## src/rtl/seq_game_pkg.sv

```systemverilog
// ---------------------------------------------------------------------------
// seq_game_pkg
//   Shared definitions for the Sequence Memory Game datapath stages.
//   SYM_W       : width of one displayed symbol (hex digit).
//   seq_state_t : playback FSM encoding (IDLE=0, SHOW=1, GAP=2, FIN=3).
//   max_int     : elaboration-time helper used to size shared counters.
// ---------------------------------------------------------------------------
package seq_game_pkg;

    localparam int SYM_W = 4;

    typedef enum logic [1:0] {
        IDLE = 2'd0,
        SHOW = 2'd1,
        GAP  = 2'd2,
        FIN  = 2'd3
    } seq_state_t;

    function automatic int max_int(input int a, input int b);
        return (a > b) ? a : b;
    endfunction

endpackage

```

## src/rtl/seq_playback_if.sv

```systemverilog
// ---------------------------------------------------------------------------
// seq_playback_if
//   Bundles the write port, playback control and display outputs of
//   seq_playback.
//   Optional macro: SEQ_PAUSE_EN adds the 'pause' input.
//   Signals:
//     wr_en/wr_addr/wr_data : sequence memory write (dropped while busy)
//     start/level           : playback request and symbol count
//     pause                 : freeze playback (SEQ_PAUSE_EN only)
//     digit/blank/dp_n      : decoder feed
//     busy/done             : playback status, done is a one-cycle pulse
//     dbg_state             : current FSM state, for observation only
//   Handshake: start is level-sensitive and is only honoured in IDLE; there
//   is no ready signal, a caller waits for done (or busy low) instead.
//   Modports: slave = the playback block, master = whoever drives it.
// ---------------------------------------------------------------------------
interface seq_playback_if #(
    parameter int DEPTH = 16
);
    import seq_game_pkg::*;

    localparam int IDX_W = $clog2(DEPTH);
    localparam int LVL_W = IDX_W + 1;

    logic              wr_en;
    logic [IDX_W-1:0]  wr_addr;
    logic [SYM_W-1:0]  wr_data;
    logic              start;
    logic [LVL_W-1:0]  level;
`ifdef SEQ_PAUSE_EN
    logic              pause;
`endif
    logic [SYM_W-1:0]  digit;
    logic              blank;
    logic              dp_n;
    logic              busy;
    logic              done;
    seq_state_t        dbg_state;

`ifdef SEQ_PAUSE_EN
    modport slave (
        input  wr_en, wr_addr, wr_data, start, level, pause,
        output digit, blank, dp_n, busy, done, dbg_state
    );
    modport master (
        output wr_en, wr_addr, wr_data, start, level, pause,
        input  digit, blank, dp_n, busy, done, dbg_state
    );
`else
    modport slave (
        input  wr_en, wr_addr, wr_data, start, level,
        output digit, blank, dp_n, busy, done, dbg_state
    );
    modport master (
        output wr_en, wr_addr, wr_data, start, level,
        input  digit, blank, dp_n, busy, done, dbg_state
    );
`endif

endinterface

```

## src/rtl/play_timer.sv

```systemverilog
// ---------------------------------------------------------------------------
// play_timer
//   Loadable down-counter that saturates at zero.
//   Ports:
//     clk, reset : clock, asynchronous active-high reset (count -> 0)
//     i_load     : load i_value (takes priority over i_en)
//     i_value    : value to load
//     i_en       : decrement by one when nonzero
//     o_zero     : count is zero
// ---------------------------------------------------------------------------
module play_timer #(
    parameter int W = 8
) (
    input  logic         clk,
    input  logic         reset,
    input  logic         i_load,
    input  logic [W-1:0] i_value,
    input  logic         i_en,
    output logic         o_zero
);

    logic [W-1:0] r_count;

    always_ff @(posedge clk or posedge reset) begin
        if (reset) begin
            r_count <= '0;
        end else if (i_load) begin
            r_count <= i_value;
        end else if (i_en && (r_count != '0)) begin
            r_count <= r_count - W'(1);
        end
    end

    assign o_zero = (r_count == '0);

endmodule

```

## src/rtl/seq_playback.sv

```systemverilog
// ---------------------------------------------------------------------------
// seq_playback
//   Stores the game's symbol sequence and replays its first 'level' entries,
//   each shown for ON_CYCLES clocks and followed by OFF_CYCLES blank clocks.
//   Optional macro: SEQ_PAUSE_EN enables bus.pause, which freezes SHOW/GAP.
//   Ports:
//     clk   : system clock, rising edge
//     reset : asynchronous active-high reset
//     bus   : seq_playback_if.slave (write port, start/level, display outs)
//   All outputs are registered; the values loaded on a state transition are
//   the ones for the state being entered, so the first symbol appears the
//   cycle right after start is sampled.
// ---------------------------------------------------------------------------
module seq_playback
    import seq_game_pkg::*;
#(
    parameter int DEPTH      = 16,
    parameter int ON_CYCLES  = 25000000,
    parameter int OFF_CYCLES = 12500000
) (
    input  logic          clk,
    input  logic          reset,
    seq_playback_if.slave bus
);

    localparam int IDX_W = $clog2(DEPTH);
    localparam int LVL_W = IDX_W + 1;
    localparam int TMR_W = $clog2(max_int(ON_CYCLES, OFF_CYCLES) + 1);
    localparam logic [TMR_W-1:0] TMR_ON  = TMR_W'(ON_CYCLES - 1);
    localparam logic [TMR_W-1:0] TMR_OFF = TMR_W'(OFF_CYCLES - 1);

    logic [SYM_W-1:0] r_mem [DEPTH];
    seq_state_t       r_state;
    logic [IDX_W-1:0] r_idx;
    logic [IDX_W-1:0] r_last;     // index of the final symbol, captured at start
    logic [SYM_W-1:0] r_digit;
    logic             r_blank;
    logic             r_dp_n;
    logic             r_busy;
    logic             r_done;

    logic [LVL_W-1:0] w_lvl_c;
    logic [IDX_W-1:0] w_last_new;
    logic [IDX_W-1:0] w_idx_nxt;
    logic [SYM_W-1:0] w_rd0;
    logic             w_wr_ok;
    logic             w_is_last;
    logic             w_run;
    logic             w_tmr_load;
    logic [TMR_W-1:0] w_tmr_val;
    logic             w_tmr_en;
    logic             w_tmr_zero;

    // Levels beyond the memory size play the whole memory.
    assign w_lvl_c    = (bus.level > LVL_W'(DEPTH)) ? LVL_W'(DEPTH) : bus.level;
    assign w_last_new = IDX_W'(w_lvl_c - LVL_W'(1));
    assign w_idx_nxt  = r_idx + IDX_W'(1);
    assign w_is_last  = (r_idx == r_last);
    assign w_wr_ok    = bus.wr_en && ((r_state == IDLE) || (r_state == FIN));

    // A write to slot 0 in the start cycle must be the symbol shown first.
    assign w_rd0 = (bus.wr_en && (bus.wr_addr == '0)) ? bus.wr_data : r_mem[0];

`ifdef SEQ_PAUSE_EN
    assign w_run = ~bus.pause;
`else
    assign w_run = 1'b1;
`endif

    always_comb begin
        w_tmr_load = 1'b0;
        w_tmr_val  = '0;
        w_tmr_en   = 1'b0;
        case (r_state)
            IDLE: begin
                if (bus.start && (w_lvl_c != '0)) begin
                    w_tmr_load = 1'b1;
                    w_tmr_val  = TMR_ON;
                end
            end
            SHOW: begin
                if (w_run) begin
                    if (w_tmr_zero) begin
                        w_tmr_load = 1'b1;
                        w_tmr_val  = TMR_OFF;
                    end else begin
                        w_tmr_en = 1'b1;
                    end
                end
            end
            GAP: begin
                if (w_run) begin
                    if (w_tmr_zero) begin
                        if (!w_is_last) begin
                            w_tmr_load = 1'b1;
                            w_tmr_val  = TMR_ON;
                        end
                    end else begin
                        w_tmr_en = 1'b1;
                    end
                end
            end
            default: ;
        endcase
    end

    play_timer #(
        .W (TMR_W)
    ) u_timer (
        .clk     (clk),
        .reset   (reset),
        .i_load  (w_tmr_load),
        .i_value (w_tmr_val),
        .i_en    (w_tmr_en),
        .o_zero  (w_tmr_zero)
    );

    always_ff @(posedge clk or posedge reset) begin
        if (reset) begin
            for (int i = 0; i < DEPTH; i++) begin
                r_mem[i] <= '0;
            end
            r_state <= IDLE;
            r_idx   <= '0;
            r_last  <= '0;
            r_digit <= '0;
            r_blank <= 1'b1;
            r_dp_n  <= 1'b1;
            r_busy  <= 1'b0;
            r_done  <= 1'b0;
        end else begin
            r_done <= 1'b0;

            if (w_wr_ok) begin
                r_mem[bus.wr_addr] <= bus.wr_data;
            end

            case (r_state)
                IDLE: begin
                    if (bus.start) begin
                        if (w_lvl_c != '0) begin
                            r_state <= SHOW;
                            r_idx   <= '0;
                            r_last  <= w_last_new;
                            r_digit <= w_rd0;
                            r_blank <= 1'b0;
                            r_dp_n  <= (w_last_new != '0);
                            r_busy  <= 1'b1;
                        end else begin
                            r_state <= FIN;
                            r_done  <= 1'b1;
                        end
                    end
                end
                SHOW: begin
                    if (w_run && w_tmr_zero) begin
                        r_state <= GAP;
                        r_digit <= '0;
                        r_blank <= 1'b1;
                        r_dp_n  <= 1'b1;
                    end
                end
                GAP: begin
                    if (w_run && w_tmr_zero) begin
                        if (w_is_last) begin
                            r_state <= FIN;
                            r_busy  <= 1'b0;
                            r_done  <= 1'b1;
                        end else begin
                            r_state <= SHOW;
                            r_idx   <= w_idx_nxt;
                            r_digit <= r_mem[w_idx_nxt];
                            r_blank <= 1'b0;
                            r_dp_n  <= (w_idx_nxt != r_last);
                        end
                    end
                end
                FIN: begin
                    r_state <= IDLE;
                end
                default: begin
                    r_state <= IDLE;
                end
            endcase
        end
    end

    assign bus.digit     = r_digit;
    assign bus.blank     = r_blank;
    assign bus.dp_n      = r_dp_n;
    assign bus.busy      = r_busy;
    assign bus.done      = r_done;
    assign bus.dbg_state = r_state;

endmodule

```

## src/flat_wrapper.sv

```systemverilog
// flat-port wrapper written by rule: the top's interface ports become plain ports
module seq_playback_flat import seq_game_pkg::*;
#(
    parameter int DEPTH      = 16,
    parameter int ON_CYCLES  = 25000000,
    parameter int OFF_CYCLES = 12500000
)
  (clk, reset, bus_wr_en, bus_wr_addr, bus_wr_data, bus_start, bus_level, bus_digit, bus_blank, bus_dp_n, bus_busy, bus_done, bus_dbg_state);
  seq_playback_if #(.DEPTH(DEPTH)) bus_i ();
  input  logic clk;
  input  logic reset;
  input wire logic [$bits(bus_i.wr_en)-1:0] bus_wr_en;
  input wire logic [$bits(bus_i.wr_addr)-1:0] bus_wr_addr;
  input wire logic [$bits(bus_i.wr_data)-1:0] bus_wr_data;
  input wire logic [$bits(bus_i.start)-1:0] bus_start;
  input wire logic [$bits(bus_i.level)-1:0] bus_level;
  output wire logic [$bits(bus_i.digit)-1:0] bus_digit;
  output wire logic [$bits(bus_i.blank)-1:0] bus_blank;
  output wire logic [$bits(bus_i.dp_n)-1:0] bus_dp_n;
  output wire logic [$bits(bus_i.busy)-1:0] bus_busy;
  output wire logic [$bits(bus_i.done)-1:0] bus_done;
  output wire logic [$bits(bus_i.dbg_state)-1:0] bus_dbg_state;
  assign bus_i.wr_en = bus_wr_en;
  assign bus_i.wr_addr = bus_wr_addr;
  assign bus_i.wr_data = bus_wr_data;
  assign bus_i.start = bus_start;
  assign bus_i.level = bus_level;
  assign bus_digit = bus_i.digit;
  assign bus_blank = bus_i.blank;
  assign bus_dp_n = bus_i.dp_n;
  assign bus_busy = bus_i.busy;
  assign bus_done = bus_i.done;
  assign bus_dbg_state = bus_i.dbg_state;
  seq_playback #(.DEPTH(DEPTH), .ON_CYCLES(ON_CYCLES), .OFF_CYCLES(OFF_CYCLES)) u_core (.clk(clk), .reset(reset), .bus(bus_i));
endmodule
```

## config.mk

```make
export PLATFORM = ihp-sg13g2
export DESIGN_NAME = seq_playback_flat
export DESIGN_NICKNAME = d
export VERILOG_FILES = /design/src/rtl/seq_game_pkg.sv /design/src/rtl/seq_playback_if.sv /design/src/rtl/play_timer.sv /design/src/rtl/seq_playback.sv /design/src/flat_wrapper.sv
export SDC_FILE = /design/constraint.sdc
export NUM_CORES = 1
export LEC_CHECK = 0
export BUFFER_PORTS_ARGS = -buffer_cell sg13g2_buf_1
export CORE_UTILIZATION = 25
export CTS_CLUSTER_SIZE = 4
export DETAILED_ROUTE_END_ITERATION = 8
export PLACE_DENSITY = 0.48
export SYNTH_ARGS = -nofsm -noshare
export SYNTH_HDL_FRONTEND = slang
export SYNTH_SLANG_ARGS = --single-unit
```

## constraint.sdc

```tcl
create_clock -name clk -period 3.5 [get_ports clk]
set_input_delay 0.7 -clock clk [delete_from_list [all_inputs] [get_ports clk]]
set_output_delay 0.7 -clock clk [all_outputs]
set_load 0.01 [all_outputs]
```

# Yosys cells after proc, flatten, opt, wreduce, memory -nomap -nowiden
# Index checks and enable logic that the tools add are counted.
dict set report word_totals {
  inputBits 17
  wordCells 126
  register_bits 107
  out_inout_bits 10
}
dict set report classes {
  order_cmp 4
  n_reduce_logical 21
  n_eq_ne 11
  bitwise_logic 2
  addsub 3
  mux 60
}
# op n
set ops {}
lappend ops {{25-bit two-way mux} 5}
lappend ops {{25-bit one-hot mux with 3 select lines} 1}
lappend ops {{64-bit bitwise mux} 1}
lappend ops {{4-bit two-way mux} 13}
lappend ops {{25-bit zero test} 1}
lappend ops {{25-bit nonzero test} 1}
lappend ops {{25-bit by 1-bit subtractor with 25-bit output (second input constant)} 1}
lappend ops {{24-bit two-way mux} 1}
lappend ops {{1-bit two-way mux} 23}
lappend ops {{4-bit binary-select mux with 4-bit select} 1}
lappend ops {{4-bit demux with 4-bit select} 1}
lappend ops {{4-bit one-hot mux with 3 select lines} 1}
lappend ops {{5-bit greater-or-equal comparator (second input constant)} 2}
lappend ops {{2-bit two-way mux} 5}
lappend ops {{4-bit NOT with 5-bit output} 2}
lappend ops {{5-bit AND reduction} 2}
lappend ops {{1-bit one-hot mux with 3 select lines} 3}
lappend ops {{2-bit one-hot mux with 4 select lines} 1}
lappend ops {{4-bit one-hot mux with 2 select lines} 1}
lappend ops {{2-bit by 1-bit inequality test with 1-bit output (second input constant)} 3}
lappend ops {{2-bit inequality test (second input constant)} 3}
lappend ops {{3-bit AND reduction} 2}
lappend ops {{6-bit AND reduction} 1}
lappend ops {{5-bit > comparator (second input constant)} 1}
lappend ops {{other kinds (18)} 25}

# Depth between registers and ports, before layout
# Gate-level depths: netlist of the first run.
dict set report depth {
  ltp_word 8
  depth_mapped 10
  mapped_depth_nobuf 6
}

# By module
# Synthesis of the first run repeated with hierarchy kept, for this count alone.
dict set report unflattened {
  cells_unflattened 551
  area_unflattened_um2 10530.1
}
# mod n_inst seq_area_each_um2 area_per_inst_um2 cells_each
set by_module_without_submodules {}
lappend by_module_without_submodules {seq_playback 1 4017.1 7612.7 362}
lappend by_module_without_submodules {play_timer 1 1224.7 2917.4 189}

# Worst setup path before layout of the first run
# Ideal clock, no wire load.
dict set report synth_timing {
  path_type {input to register}
  start {in bus_level[2]}
  end {reg u_core.u_timer.r_count[23]}
  path_slack_ps 1814
  path_buffers 0
  arrival_time_ps 1568
  required_ps 3381
  setup_ps 119
  path_stages 6
  path_cell_list {nor3_1 > nand2_1 > a221oi_1 > nor2b_2 > nor4_1 > a21o_1}
}
dict set report synth_via {
  elab_chain_len 7
  elab_cells_between_ends 8
  classes_between {order compare: 1; mux: 4; reduce/logical: 3}
}
# element line_no
set synth_lines {}
lappend synth_lines {{from (decl)} flat_wrapper.sv:16} ;# input wire logic [$bits(bus_i.level)-1:0] bus_level;
lappend synth_lines {{5-bit > comparator} seq_playback.sv:55} ;# assign w_lvl_c = (bus.level > LVL_W'(DEPTH)) ? LVL_W'(DEPTH) : bus.level;
lappend synth_lines {{5-bit two-way mux *} seq_playback.sv:55}
lappend synth_lines {{5-bit nonzero test *} seq_playback.sv:76} ;# if (bus.start && (w_lvl_c != '0)) begin
lappend synth_lines {{1-bit logical AND *} seq_playback.sv:76}
lappend synth_lines {{1-bit two-way mux *} seq_playback.sv:76}
lappend synth_lines {{1-bit one-hot mux with 3 select lines *} seq_playback.sv:74} ;# case (r_state)
lappend synth_lines {{25-bit two-way mux / 2-bit nonzero test (equally long branches)} --}
lappend synth_lines {{to (signal assigned)} play_timer.sv:28} ;# r_count <= i_value;
lappend synth_lines {{to (signal assigned)} play_timer.sv:30} ;# r_count <= r_count - W'(1);
lappend synth_lines {{to (decl)} play_timer.sv:22} ;# logic [W-1:0] r_count;
# Mark *: on every way between the ends. The rest lies on a longest branch, timed or not.
# A chain may end at the register's enable or synchronous reset.

# Worst setup path in the final report of the first run
dict set report layout_timing {
  start {reg u_core.u_timer.r_count[7]}
  end {reg u_core.u_timer.r_count[19]}
}
dict set report layout_via {
  elab_chain_len 5
  elab_cells_between_ends 15
  classes_between {add/sub: 1; mux: 10; reduce/logical: 4}
}
# element
set layout_lines {}
lappend layout_lines {{parallel branches: the longest is 5 deep, another holds 25-bit by 1-bit subtractor with 25-bit output}}
# Several ways; the timed one is not identified. The select of a mux whose other input is x is not followed.

==> reports/qor.yml, run 1 <==
outcome: "finished with violations"
violations: "max-fanout violations"
netlist.area_leader.share_pct: 52.17
clock_path_buffers: 2
nFillCells: 2606
area_growth_pct: 9.137
detail-route-antenna-nets: 0
grt_pass1_wl_um: 29140
dpl.hpwl_um: 14380
peakVddDrop_uv: 5936
tns_ns: 0
wl_metal2_um: 9223
avgSynthCellArea_um2: 19.36
cts_tree: "done"
hp-class: "reg -> reg"
io_pins: 27
report.final.slew_viol_count: 0
synthTopCellsByCount: "dfrbpq_1 (107), mux2_1 (66), nand2_1 (44)"
finish.utilization_pct: 27.87
synth_cell_types: 36
dp.cells: 552
place_congestion: 0.4697
die_w_um: 235.5
fp.dieH_um: 235.5
via_count: 3927
critical_path.cell_chain: "nor4_2 -> and4_1 -> nand4_1 -> and2_2 -> buf_1 -> a21o_1 -> a21oi_1"
drcViolationCount: 0
post-cts-setup-buffer-count: 0
num_rows: 52
critPathLaunchType: "flop"
cts_sinks: 107
insertion_delay_ns: 0.30
finalSetupViolations: 0
critical_path_required_ns: 3.67
grt_max_degree: 17
vias_per_cell: 6.841
final_nets: 588
cpPeakStageDelay_ns: 0.37
wl_metal4_um: 104
ys_seq_area_share_pct: 52.17
holdBufCountCts: 0
grt_usage_pct: 4.573
p_per_area_nw_per_um2: 374.2
first_pass_iters: 4
worstSetupPathType: "reg -> reg"
netlist_area_um2: 10050
critPathMaxFanout: 8
cts_made_buffers: 17
period_minus_slack_ns: 1.930
synth_nets: 536
io_buffers: 26
yosysMostFrequentCell: "dfrbpq_1"
end_kind: "flop"
slew_headroom_pct: 83.64
taps: 0
yosys.area.top_type: "dfrbpq_1"
tightest_slew_ns: 0.4102
yosysWarnings: 1
final_layout_size_suffix_gt1_share_pct: 4.878
max-cap-violations: 0
antenna_found_initial: 0
cts_root_buffer: "buf_8"
h-tree-depth: 4
clock_skew_ns: 0.004769
hold_viol: 0
slowest_stage: "nand4_1"
wl_um: 18550
cts.clk_slew.worst_paths_ns: 0.03
synthCells: 519
rsz0062_at_grt: "no"
cts_resized: 0
power.leakage_uw: 1.831
drv_fanout: 1
first_global_vias: 4294
fmax_mhz: 518.0
fin_crit_sh_pct: 55.15
finalNonFillerCells: 574
diodes: 0
avgRoutedWirePerCell_um: 32.32
synthFlopType: "dfrbpq_1"
drt_iter0_drc: 112
metal3_length_um: 9220
dieArea_um2: 55450
initial_core_util_pct: 25.54
ys_ff_latch: 107
ys_top_cells_by_area: "dfrbpq_1 (52%), mux2_1 (12%), mux4_1 (4.6%)"
cp.arrival_ns: 2.10
coreArea_um2: 39340
overflow: 0
## stage by stage
stage          power (µW)  hold WS [ns]  area (µm²)  worst slack (ns)
3_5_place_dp         3084        0.2773       10190             1.259
5_1_grt              4285        0.3016       10970             1.407
4_1_cts              4139        0.2863       10970             1.557
3_3_place_gp         3066        0.2698       10190             1.321
6_report             4104        0.2848       10970             1.570
2_1_floorplan        2878        0.2622       10050            0.7536
## area by class of cell
type / count / area [µm²] / area share (%)
inverters: 19 / 103.4 / 0.9431
clock buffers: 17 / 749.3 / 6.833
repair buffers: 70 / 511.7 / 4.666
multi-input cells: 356 / 4333 / 39.51
clock inverters: 5 / 27.22 / 0.2482
flip-flops and latches: 107 / 5242 / 47.80
## routing by layer
metal | GRT usage (%) | vias to the layer above | share of wire, %
Metal5 | 0 | - | 0
Metal4 | 0 | 0 | 0.56
Metal3 | 8.393 | 34 | 50
Metal2 | 10.00 | 1867 | 50
Metal1 | - | 2026 | -
## flip-flops by register name (all words and copies together), names as in the netlist
register and count:
u_core.bus.busy 1, u_core.r_idx 4, u_core.u_timer.r_count 25, u_core.r_mem 64
u_core.bus.done 1, u_core.bus.blank 1, u_core.r_last 4, u_core.bus.dbg_state 2
u_core.bus.dp_n 1, u_core.bus.digit 4
## power by group
group,internal (µW),switching (µW)
logic,357,351
registers,2200,157
clock network,688,352
## path summary, 6_finish.rpt
check	start	endpoint	slack [ns]	cells past startpoint
max reg2reg	u_core.u_timer.r_count[7]	u_core.u_timer.r_count[19]	1.57	7
min reg2reg	u_core.bus.dbg_state[0]	u_core.bus.done	0.28	1
max	u_core.u_timer.r_count[7]	u_core.u_timer.r_count[19]	1.57	7
min	u_core.bus.dbg_state[0]	u_core.bus.done	0.28	1
min in group asynchronous	reset	u_core.u_timer.r_count[6]	0.75	2
max in group asynchronous	reset	u_core.r_mem[9]	1.95	6
## placed cells by master, fill, tap and decap left out, types with 10 or more instances in the layout
cell	count
dfrbpq_1	107
buf_1	68
mux2_1	66
nand2_1	44
o21ai_1	31
nor2_1	28
a21oi_1	27
inv_1	24
nand3_1	18
nor2b_1	17
buf_16	16
nor3_1	14
nand2b_1	13
xor2_1	12
mux4_1	12
a21o_1	10
## cell families after synthesis
| family | Yosys count | share of synthesized area, % |
|---|---|---|
| buffers and inverters | 56 | 4.713 |
| and+or+nand+nor | 184 | 16.54 |
| xor gates and xnor gates | 16 | 2.311 |
| muxes | 78 | 16.47 |
| AOI/OAI and AO/OA | 78 | 7.799 |
| DFF | 107 | 52.17 |
## worst max-delay path: cells and delay by family, from the launching register on
family,cells,cell delay [ns]
AO/OA/AOI/OAI,2,0.21
flip-flops,1,0.21
buffers and inverters,1,0.16
AND/OR/NAND/NOR,4,1.22
No activity file was read; power rests on OpenSTA's default activity.
==> inputs of run 2 (changes only) <==
Clock period 3.5 ns to 2 ns, I/O delays scaled along.
==> run 2 against run 1 <==
Effect of this change: the flow still finishes with violations (max-fanout violations); clock power increased by 75%; global-route usage is essentially flat; final cell count up 2.1%; wire length down 0.25%; core utilization is 0.23 points higher; clock skew rose by 0.0042 ns; final area is 0.81% higher; power increased by 75%; first-iteration DRC count is 38% higher; sequential cell count did not move; critical path type unchanged; largest cell class unchanged.
==> reports/qor.yml, run 2 (synthesis results as in run 1) <==
switching_share_pct: 20.86  # was 20.96%
hp-class: "reg -> reg"  # unchanged
internal_power_uw: 5688  # was 3242 µW
insertion_delay_ns: 0.30  # about the same
hold_path_end: "u_core.r_mem[53]"  # was u_core.bus.done
num_rows: 52  # unchanged
io_buffers: 26  # unchanged
hold_depth: 2  # was 1
diodes: 0  # unchanged
seq_area_um2: 5242  # unchanged
fp.dieH_um: 235.5  # unchanged
end_kind: "flop"  # unchanged
cts_made_buffers: 17  # unchanged
dp.cells: 564  # was 552
use_metal3_pct: 8.325  # was 8.393%
fin_crit_sh_pct: 84.33  # was 55.15%
drcViolationCount: 0  # unchanged
r2r-start: "u_core.u_timer.r_count[3]"  # was u_core.u_timer.r_count[7]
final_cell_mix: "dfrbpq_1 (107), buf_1 (80), mux2_1 (66), nand2_1 (44), o21ai_1 (31)"  # was dfrbpq_1 (107), buf_1 (68), mux2_1 (66), nand2_1 (44), o21ai_1 (31)
drv_fanout: 1  # unchanged
critPathLaunchType: "flop"  # unchanged
hold_viol: 0  # unchanged
grt.busiest_layer: "Metal2"  # unchanged
reg2reg_slack_ns: 0.31  # was 1.57 ns
h-tree-depth: 4  # unchanged
clock_skew_ns: 0.008979  # was 0.004769 ns
power.leakage_uw: 1.829  # was 1.831 µW
p_seq_share_pct: 57.4  # about the same
taps: 0  # unchanged
holdBufCountCts: 0  # unchanged
overflow: 0  # unchanged
p_per_area_nw_per_um2: 650.4  # was 374.2 nW/µm²
cts_resized: 0  # unchanged
cts.clk_slew.worst_paths_ns: 0.03  # about the same
report.final.slew_viol_count: 0  # unchanged
cts_sinks: 107  # unchanged
largest_reg_flops: 64  # unchanged
switching_power_uw: 1500  # was 860.0 µW
dpl.hpwl_um: 14410  # was 14380 µm
final_nets: 600  # was 588
hp-start: "u_core.r_mem[53]"  # was u_core.bus.dbg_state[0]
final_layout_size_suffix_gt1_share_pct: 4.949  # was 4.878%
first_global_vias: 4299  # was 4294
max-cap-violations: 0  # unchanged
finalNonFillerCells: 586  # was 574
critical_path_required_ns: 2.18  # was 3.67 ns
first_pass_iters: 4  # unchanged
peakVddDrop_uv: 10990  # was 5936 µV
r2r_cells: 8  # was 7
drt_iter0_drc: 154  # was 112
slew_headroom_pct: 85.45  # was 83.64%
cts_root_buffer: "buf_8"  # unchanged
finalSetupViolations: 0  # unchanged
largestRegisters: "u_core.r_mem: 64 flops, u_core.u_timer.r_count: 25 flops"  # unchanged
worstSetupPathType: "reg -> reg"  # unchanged
violations: "max-fanout violations"  # unchanged
grt_use_metal2_pct: 10.07  # was 10.00%
detail-route-antenna-nets: 0  # unchanged
grt_pass1_wl_um: 29010  # was 29140 µm
period_minus_slack_ns: 1.687  # was 1.930 ns
initial_core_util_pct: 25.54  # unchanged
nFillCells: 2597  # was 2606
vias_per_cell: 6.780  # was 6.841
area_growth_pct: 10.02  # was 9.137%
die_w_um: 235.5  # unchanged
grt_max_degree: 17  # unchanged
tns_ns: 0  # unchanged
top_register: "u_core.r_mem"  # unchanged
avgRoutedWirePerCell_um: 31.57  # was 32.32 µm
r2r_end: "u_core.u_timer.r_count[12]"  # was u_core.u_timer.r_count[19]
multi_input_area_um2: 4333  # unchanged
final_common_cell: "dfrbpq_1"  # unchanged
cp.arrival_ns: 1.87  # was 2.10 ns
use_metal4_pct: 0  # unchanged
place_congestion: 0.4692  # was 0.4697
antenna_found_initial: 0  # unchanged
fmax_mhz: 592.9  # was 518.0 MHz
grt_usage_pct: 4.570  # was 4.573%
via_count: 3973  # was 3927
critPathMaxFanout: 8  # unchanged
wl_um: 18500  # was 18550 µm
post-cts-setup-buffer-count: 0  # unchanged
tightest_slew_ns: 0.3648  # was 0.4102 ns
rsz0062_at_grt: "no"  # unchanged
dieArea_um2: 55450  # unchanged
comb_power_share_pct: 17.3  # about the same
outcome: "finished with violations"  # unchanged
cts_tree: "done"  # unchanged
pwr-share-clk_pct: 25.3  # was 25.4%
coreArea_um2: 39340  # unchanged
io_pins: 27  # unchanged
clock_path_buffers: 2  # unchanged
[run 2: cell types whose count changed in the layout (fill, tap and decap cells not counted), sizes merged]
cell  change
buf      +12
[run 2: cell type report]
class	count	area share, %
Clock buffer	17	6.778
Clock inverter	5	0.2462
Inverter	19	0.9519
Multi-Input combinational cell	356	39.19
Sequential cell	107	47.42
Timing Repair Buffer	82	5.416
[run 2: how the worst max path moves through the flow]
stage | start | end | slack, ns | depth (start not counted)
finish | u_core.u_timer.r_count[3] | u_core.u_timer.r_count[12] | 0.31 | 8
global route | u_core.u_timer.r_count[3] | u_core.u_timer.r_count[12] | 0.19 | 8
CTS | u_core.u_timer.r_count[3] | u_core.u_timer.r_count[12] | 0.29 | 8
detailed placement | bus_level[2] | u_core.u_timer.r_count[0] | 0.20 | 7
global placement | bus_level[4] | u_core.u_timer.r_count[2] | 0.25 | 7
floorplan | reset | u_core.bus.blank | 0.46 | 1
[run 2: per-layer routing]
| metal | share of wire [%] | wire length [µm] | vias to the layer above |
|---|---|---|---|
| Metal4 | 1.5 | 278 | 2 |
| Metal1 | - | - | 2042 |
| Metal5 | 0.038 | 7 | - |
| Metal2 | 48 | 8922 | 1885 |
| Metal3 | 50 | 9294 | 44 |
[run 2: through the flow]
| stage | util [%] | hold WS (ns) | setup slack [ns] | cell area (µm²) | power (µW) |
|---|---|---|---|---|---|
| 2_1_floorplan | - | 0.2622 | 0.4554 | 10050 | 5027 |
| 3_3_place_gp | 26.13 | 0.2734 | 0.2501 | 10280 | 5377 |
| 3_5_place_dp | 26.13 | 0.2779 | 0.2039 | 10280 | 5412 |
| 4_1_cts | 28.10 | 0.2653 | 0.2923 | 11060 | 7257 |
| 5_1_grt | 28.10 | 0.2667 | 0.1862 | 11060 | 7505 |
| 6_report | 28.10 | 0.2854 | 0.3134 | 11060 | 7190 |
[run 2: critical path, stage by stage, from the launching register on]
cell      delay, ns
dfrbpq_1       0.20
nor4_1         0.23
and4_1         0.33
buf_1          0.15
a21oi_1        0.17
buf_1          0.18
nand3b_1       0.11
xor2_1         0.13
nand2_1        0.06
[run 2: power by group through the flow]
stage	clock (µW)	sequential (µW)	combinational, µW
floorplan	0	4060	967
global placement	0	4140	1230
detailed placement	0	4160	1250
CTS	1860	4140	1260
global route	1940	4190	1380
finish	1820	4130	1240
==> inputs of run 3 (changes only) <==
Clock period 2 ns to 1.6 ns, I/O delays scaled along.
==> run 3 against run 2 <==
Effect of this change: combinational power is 31% higher; non-clock buffer count is 22 higher; sequential cell count stayed put; clock power is 25% higher; critical path type unchanged; the run still ends with max-fanout violations unresolved; count of clock-buffer cells in the layout stayed put; maximum frequency is 14% higher; sequential share of layout area is 0.97 points lower; highest routed layer is now Metal4; largest cell class unchanged; worst setup slack worse by 0.20 ns; die area stayed put.
==> reports/qor.yml, run 3 (synthesis results as in run 1) <==
final_cell_mix: "dfrbpq_1 (107), buf_1 (88), mux2_1 (66), nand2_1 (44), o21ai_1 (31)"  # was dfrbpq_1 (107), buf_1 (80), mux2_1 (66), nand2_1 (44), o21ai_1 (31)
fmax_mhz: 673.2  # was 592.9 MHz
h-tree-depth: 4  # unchanged
power.leakage_uw: 1.812  # was 1.829 µW
top_register: "u_core.r_mem"  # unchanged
dpl_worst_slack_ns: 0.02447  # was 0.2039 ns
vias_per_cell: 6.633  # was 6.780
outcome: "finished with violations"  # unchanged
largestRegisters: "u_core.r_mem: 64 flops, u_core.u_timer.r_count: 25 flops"  # unchanged
final_common_cell: "dfrbpq_1"  # unchanged
clock_path_buffers: 2  # unchanged
area_growth_pct: 12.32  # was 10.02%
first_pass_iters: 4  # unchanged
grt_use_metal2_pct: 10.68  # was 10.07%
path_common_cell: "nor4_1"  # was buf_1
drv_fanout: 1  # unchanged
diodes: 0  # unchanged
cts_made_buffers: 17  # unchanged
use_metal4_pct: 0  # unchanged
tns_ns: 0  # unchanged
crit_buf_inv: 1  # was 2
slew_headroom_pct: 86.99  # was 85.45%
antenna_found_initial: 0  # unchanged
cts_root_buffer: "buf_8"  # unchanged
p_per_area_nw_per_um2: 802.5  # was 650.4 nW/µm²
wl_um: 19080  # was 18500 µm
report.final.slew_viol_count: 0  # unchanged
num_rows: 52  # unchanged
design_area_um2: 11290  # was 11060 µm²
first_global_vias: 4359  # was 4299
final_nets: 622  # was 600
critPathLaunchType: "flop"  # unchanged
slowest_stage: "a21o_2"  # was and4_1
cpPeakStageDelay_ns: 0.23  # was 0.33 ns
largest_reg_flops: 64  # unchanged
finalSetupViolations: 0  # unchanged
cts_tree: "done"  # unchanged
hp-class: "in -> reg"  # was reg -> reg
taps: 0  # unchanged
seq_area_um2: 5242  # unchanged
holdWs_ns: 0.2129  # was 0.2854 ns
use_metal3_pct: 8.368  # was 8.325%
max-cap-violations: 0  # unchanged
multi_input_area_um2: 4347  # was 4333 µm²
detail-route-antenna-nets: 0  # unchanged
grt_max_degree: 17  # unchanged
cp.arrival_ns: 1.66  # was 1.87 ns
grt_pass1_wl_um: 29800  # was 29010 µm
reg2reg_slack_ns: 0.11  # was 0.31 ns
place_congestion: 0.4676  # was 0.4692
end_kind: "flop"  # unchanged
grt_usage_pct: 4.717  # was 4.570%
grt.busiest_layer: "Metal2"  # unchanged
tightest_slew_ns: 0.3262  # was 0.3648 ns
coreArea_um2: 39340  # unchanged
insertion_delay_ns: 0.30  # about the same
rsz0062_at_grt: "no"  # unchanged
hold_viol: 0  # unchanged
clock_skew_ns: 0.004255  # was 0.008979 ns
fin_crit_sh_pct: 92.84  # was 84.33%
path_delay_family: "simple AND/OR/NAND/NOR gates"  # unchanged
drcViolationCount: 0  # unchanged
dp.cells: 585  # was 564
dpl.hpwl_um: 14810  # was 14410 µm
drt_iter0_drc: 188  # was 154
cts_sinks: 107  # unchanged
finalNonFillerCells: 608  # was 586
setup_ws_ns: 0.1145  # was 0.3134 ns
overflow: 0  # unchanged
fp.dieH_um: 235.5  # unchanged
period_minus_slack_ns: 1.485  # was 1.687 ns
via_count: 4033  # was 3973
cts.clk_slew.worst_paths_ns: 0.03  # about the same
io_buffers: 26  # unchanged
holdBufCountCts: 0  # unchanged
peakVddDrop_uv: 7016  # was 10990 µV
nFillCells: 2614  # was 2597
avgRoutedWirePerCell_um: 31.38  # was 31.57 µm
place_area_um2: 10480  # was 10280 µm²
initial_core_util_pct: 25.54  # unchanged
io_pins: 27  # unchanged
final_layout_size_suffix_gt1_share_pct: 7.566  # was 4.949%
critical_path_required_ns: 1.77  # was 2.18 ns
violations: "max-fanout violations"  # unchanged
dieArea_um2: 55450  # unchanged
die_w_um: 235.5  # unchanged
worstSetupPathType: "reg -> reg"  # unchanged
critical_path.cell_chain: "nor4_1 -> and4_1 -> buf_1 -> nand2_2 -> a21o_2 -> nor4_1 -> a22oi_1"  # was nor4_1 -> and4_1 -> buf_1 -> a21oi_1 -> buf_1 -> nand3b_1 -> xor2_1 -> nand2_1
critPathMaxFanout: 8  # unchanged
[run 3: changes by cell type in the layout (fill, tap and decap cells not counted), sizes merged]
cell	before	now
buf	99	121
[run 3: layout make-up]
cell class                 instances  share of cell area [%]
inverter                          19                  0.9325
clock buffer                      17                   6.640
timing repair buffer             104                   7.219
clock inverter                     5                  0.2412
sequential                       107                   46.45
multi-input combinational        356                   38.52
[run 3: timing repair]
action	CTS	global route
gates resized for setup	0	4
setup buffers	0	1
endpoints found under the setup margin	0	22
[run 3: path summary, 6_finish.rpt]
kind	start	endpoint	depth (start not counted)
min reg2reg	u_core.r_mem[29]	u_core.r_mem[29]	2
max in group asynchronous	reset	u_core.r_last[3]	4
min in group asynchronous	reset	u_core.r_mem[62]	2
min	bus_start	u_core.bus.dbg_state[0]	3
max reg2reg	u_core.u_timer.r_count[21]	u_core.bus.digit[1]	7
max	u_core.u_timer.r_count[21]	u_core.bus.digit[1]	7
[run 3: where the power goes]
part           internal [µW]  switching, µW  total [µW]
clock network           1510            768        2280
logic                    846            773        1620
registers               4800            356        5160
[run 3: routing by layer]
layer	vias to the layer above	wire [µm]
Metal5	-	0
Metal4	0	248
Metal3	46	9289
Metal2	1892	9542
Metal1	2095	-
[run 3: per-stage QoR]
stage | util (%) | total power, µW
after global routing | 28.68 | 9465
after floorplan | - | 6284
after global placement | 26.65 | 6782
final | 28.68 | 9056
after CTS | 28.62 | 9114
after detailed placement | 26.65 | 6811
[run 3: worst register-to-register path, stage delays in order, from the launching register on]
cell,delay [ns]
dfrbpq_1,0.18
nor4_1,0.21
and4_1,0.22
buf_1,0.12
nand2_2,0.10
a21o_2,0.23
nor4_1,0.20
a22oi_1,0.08
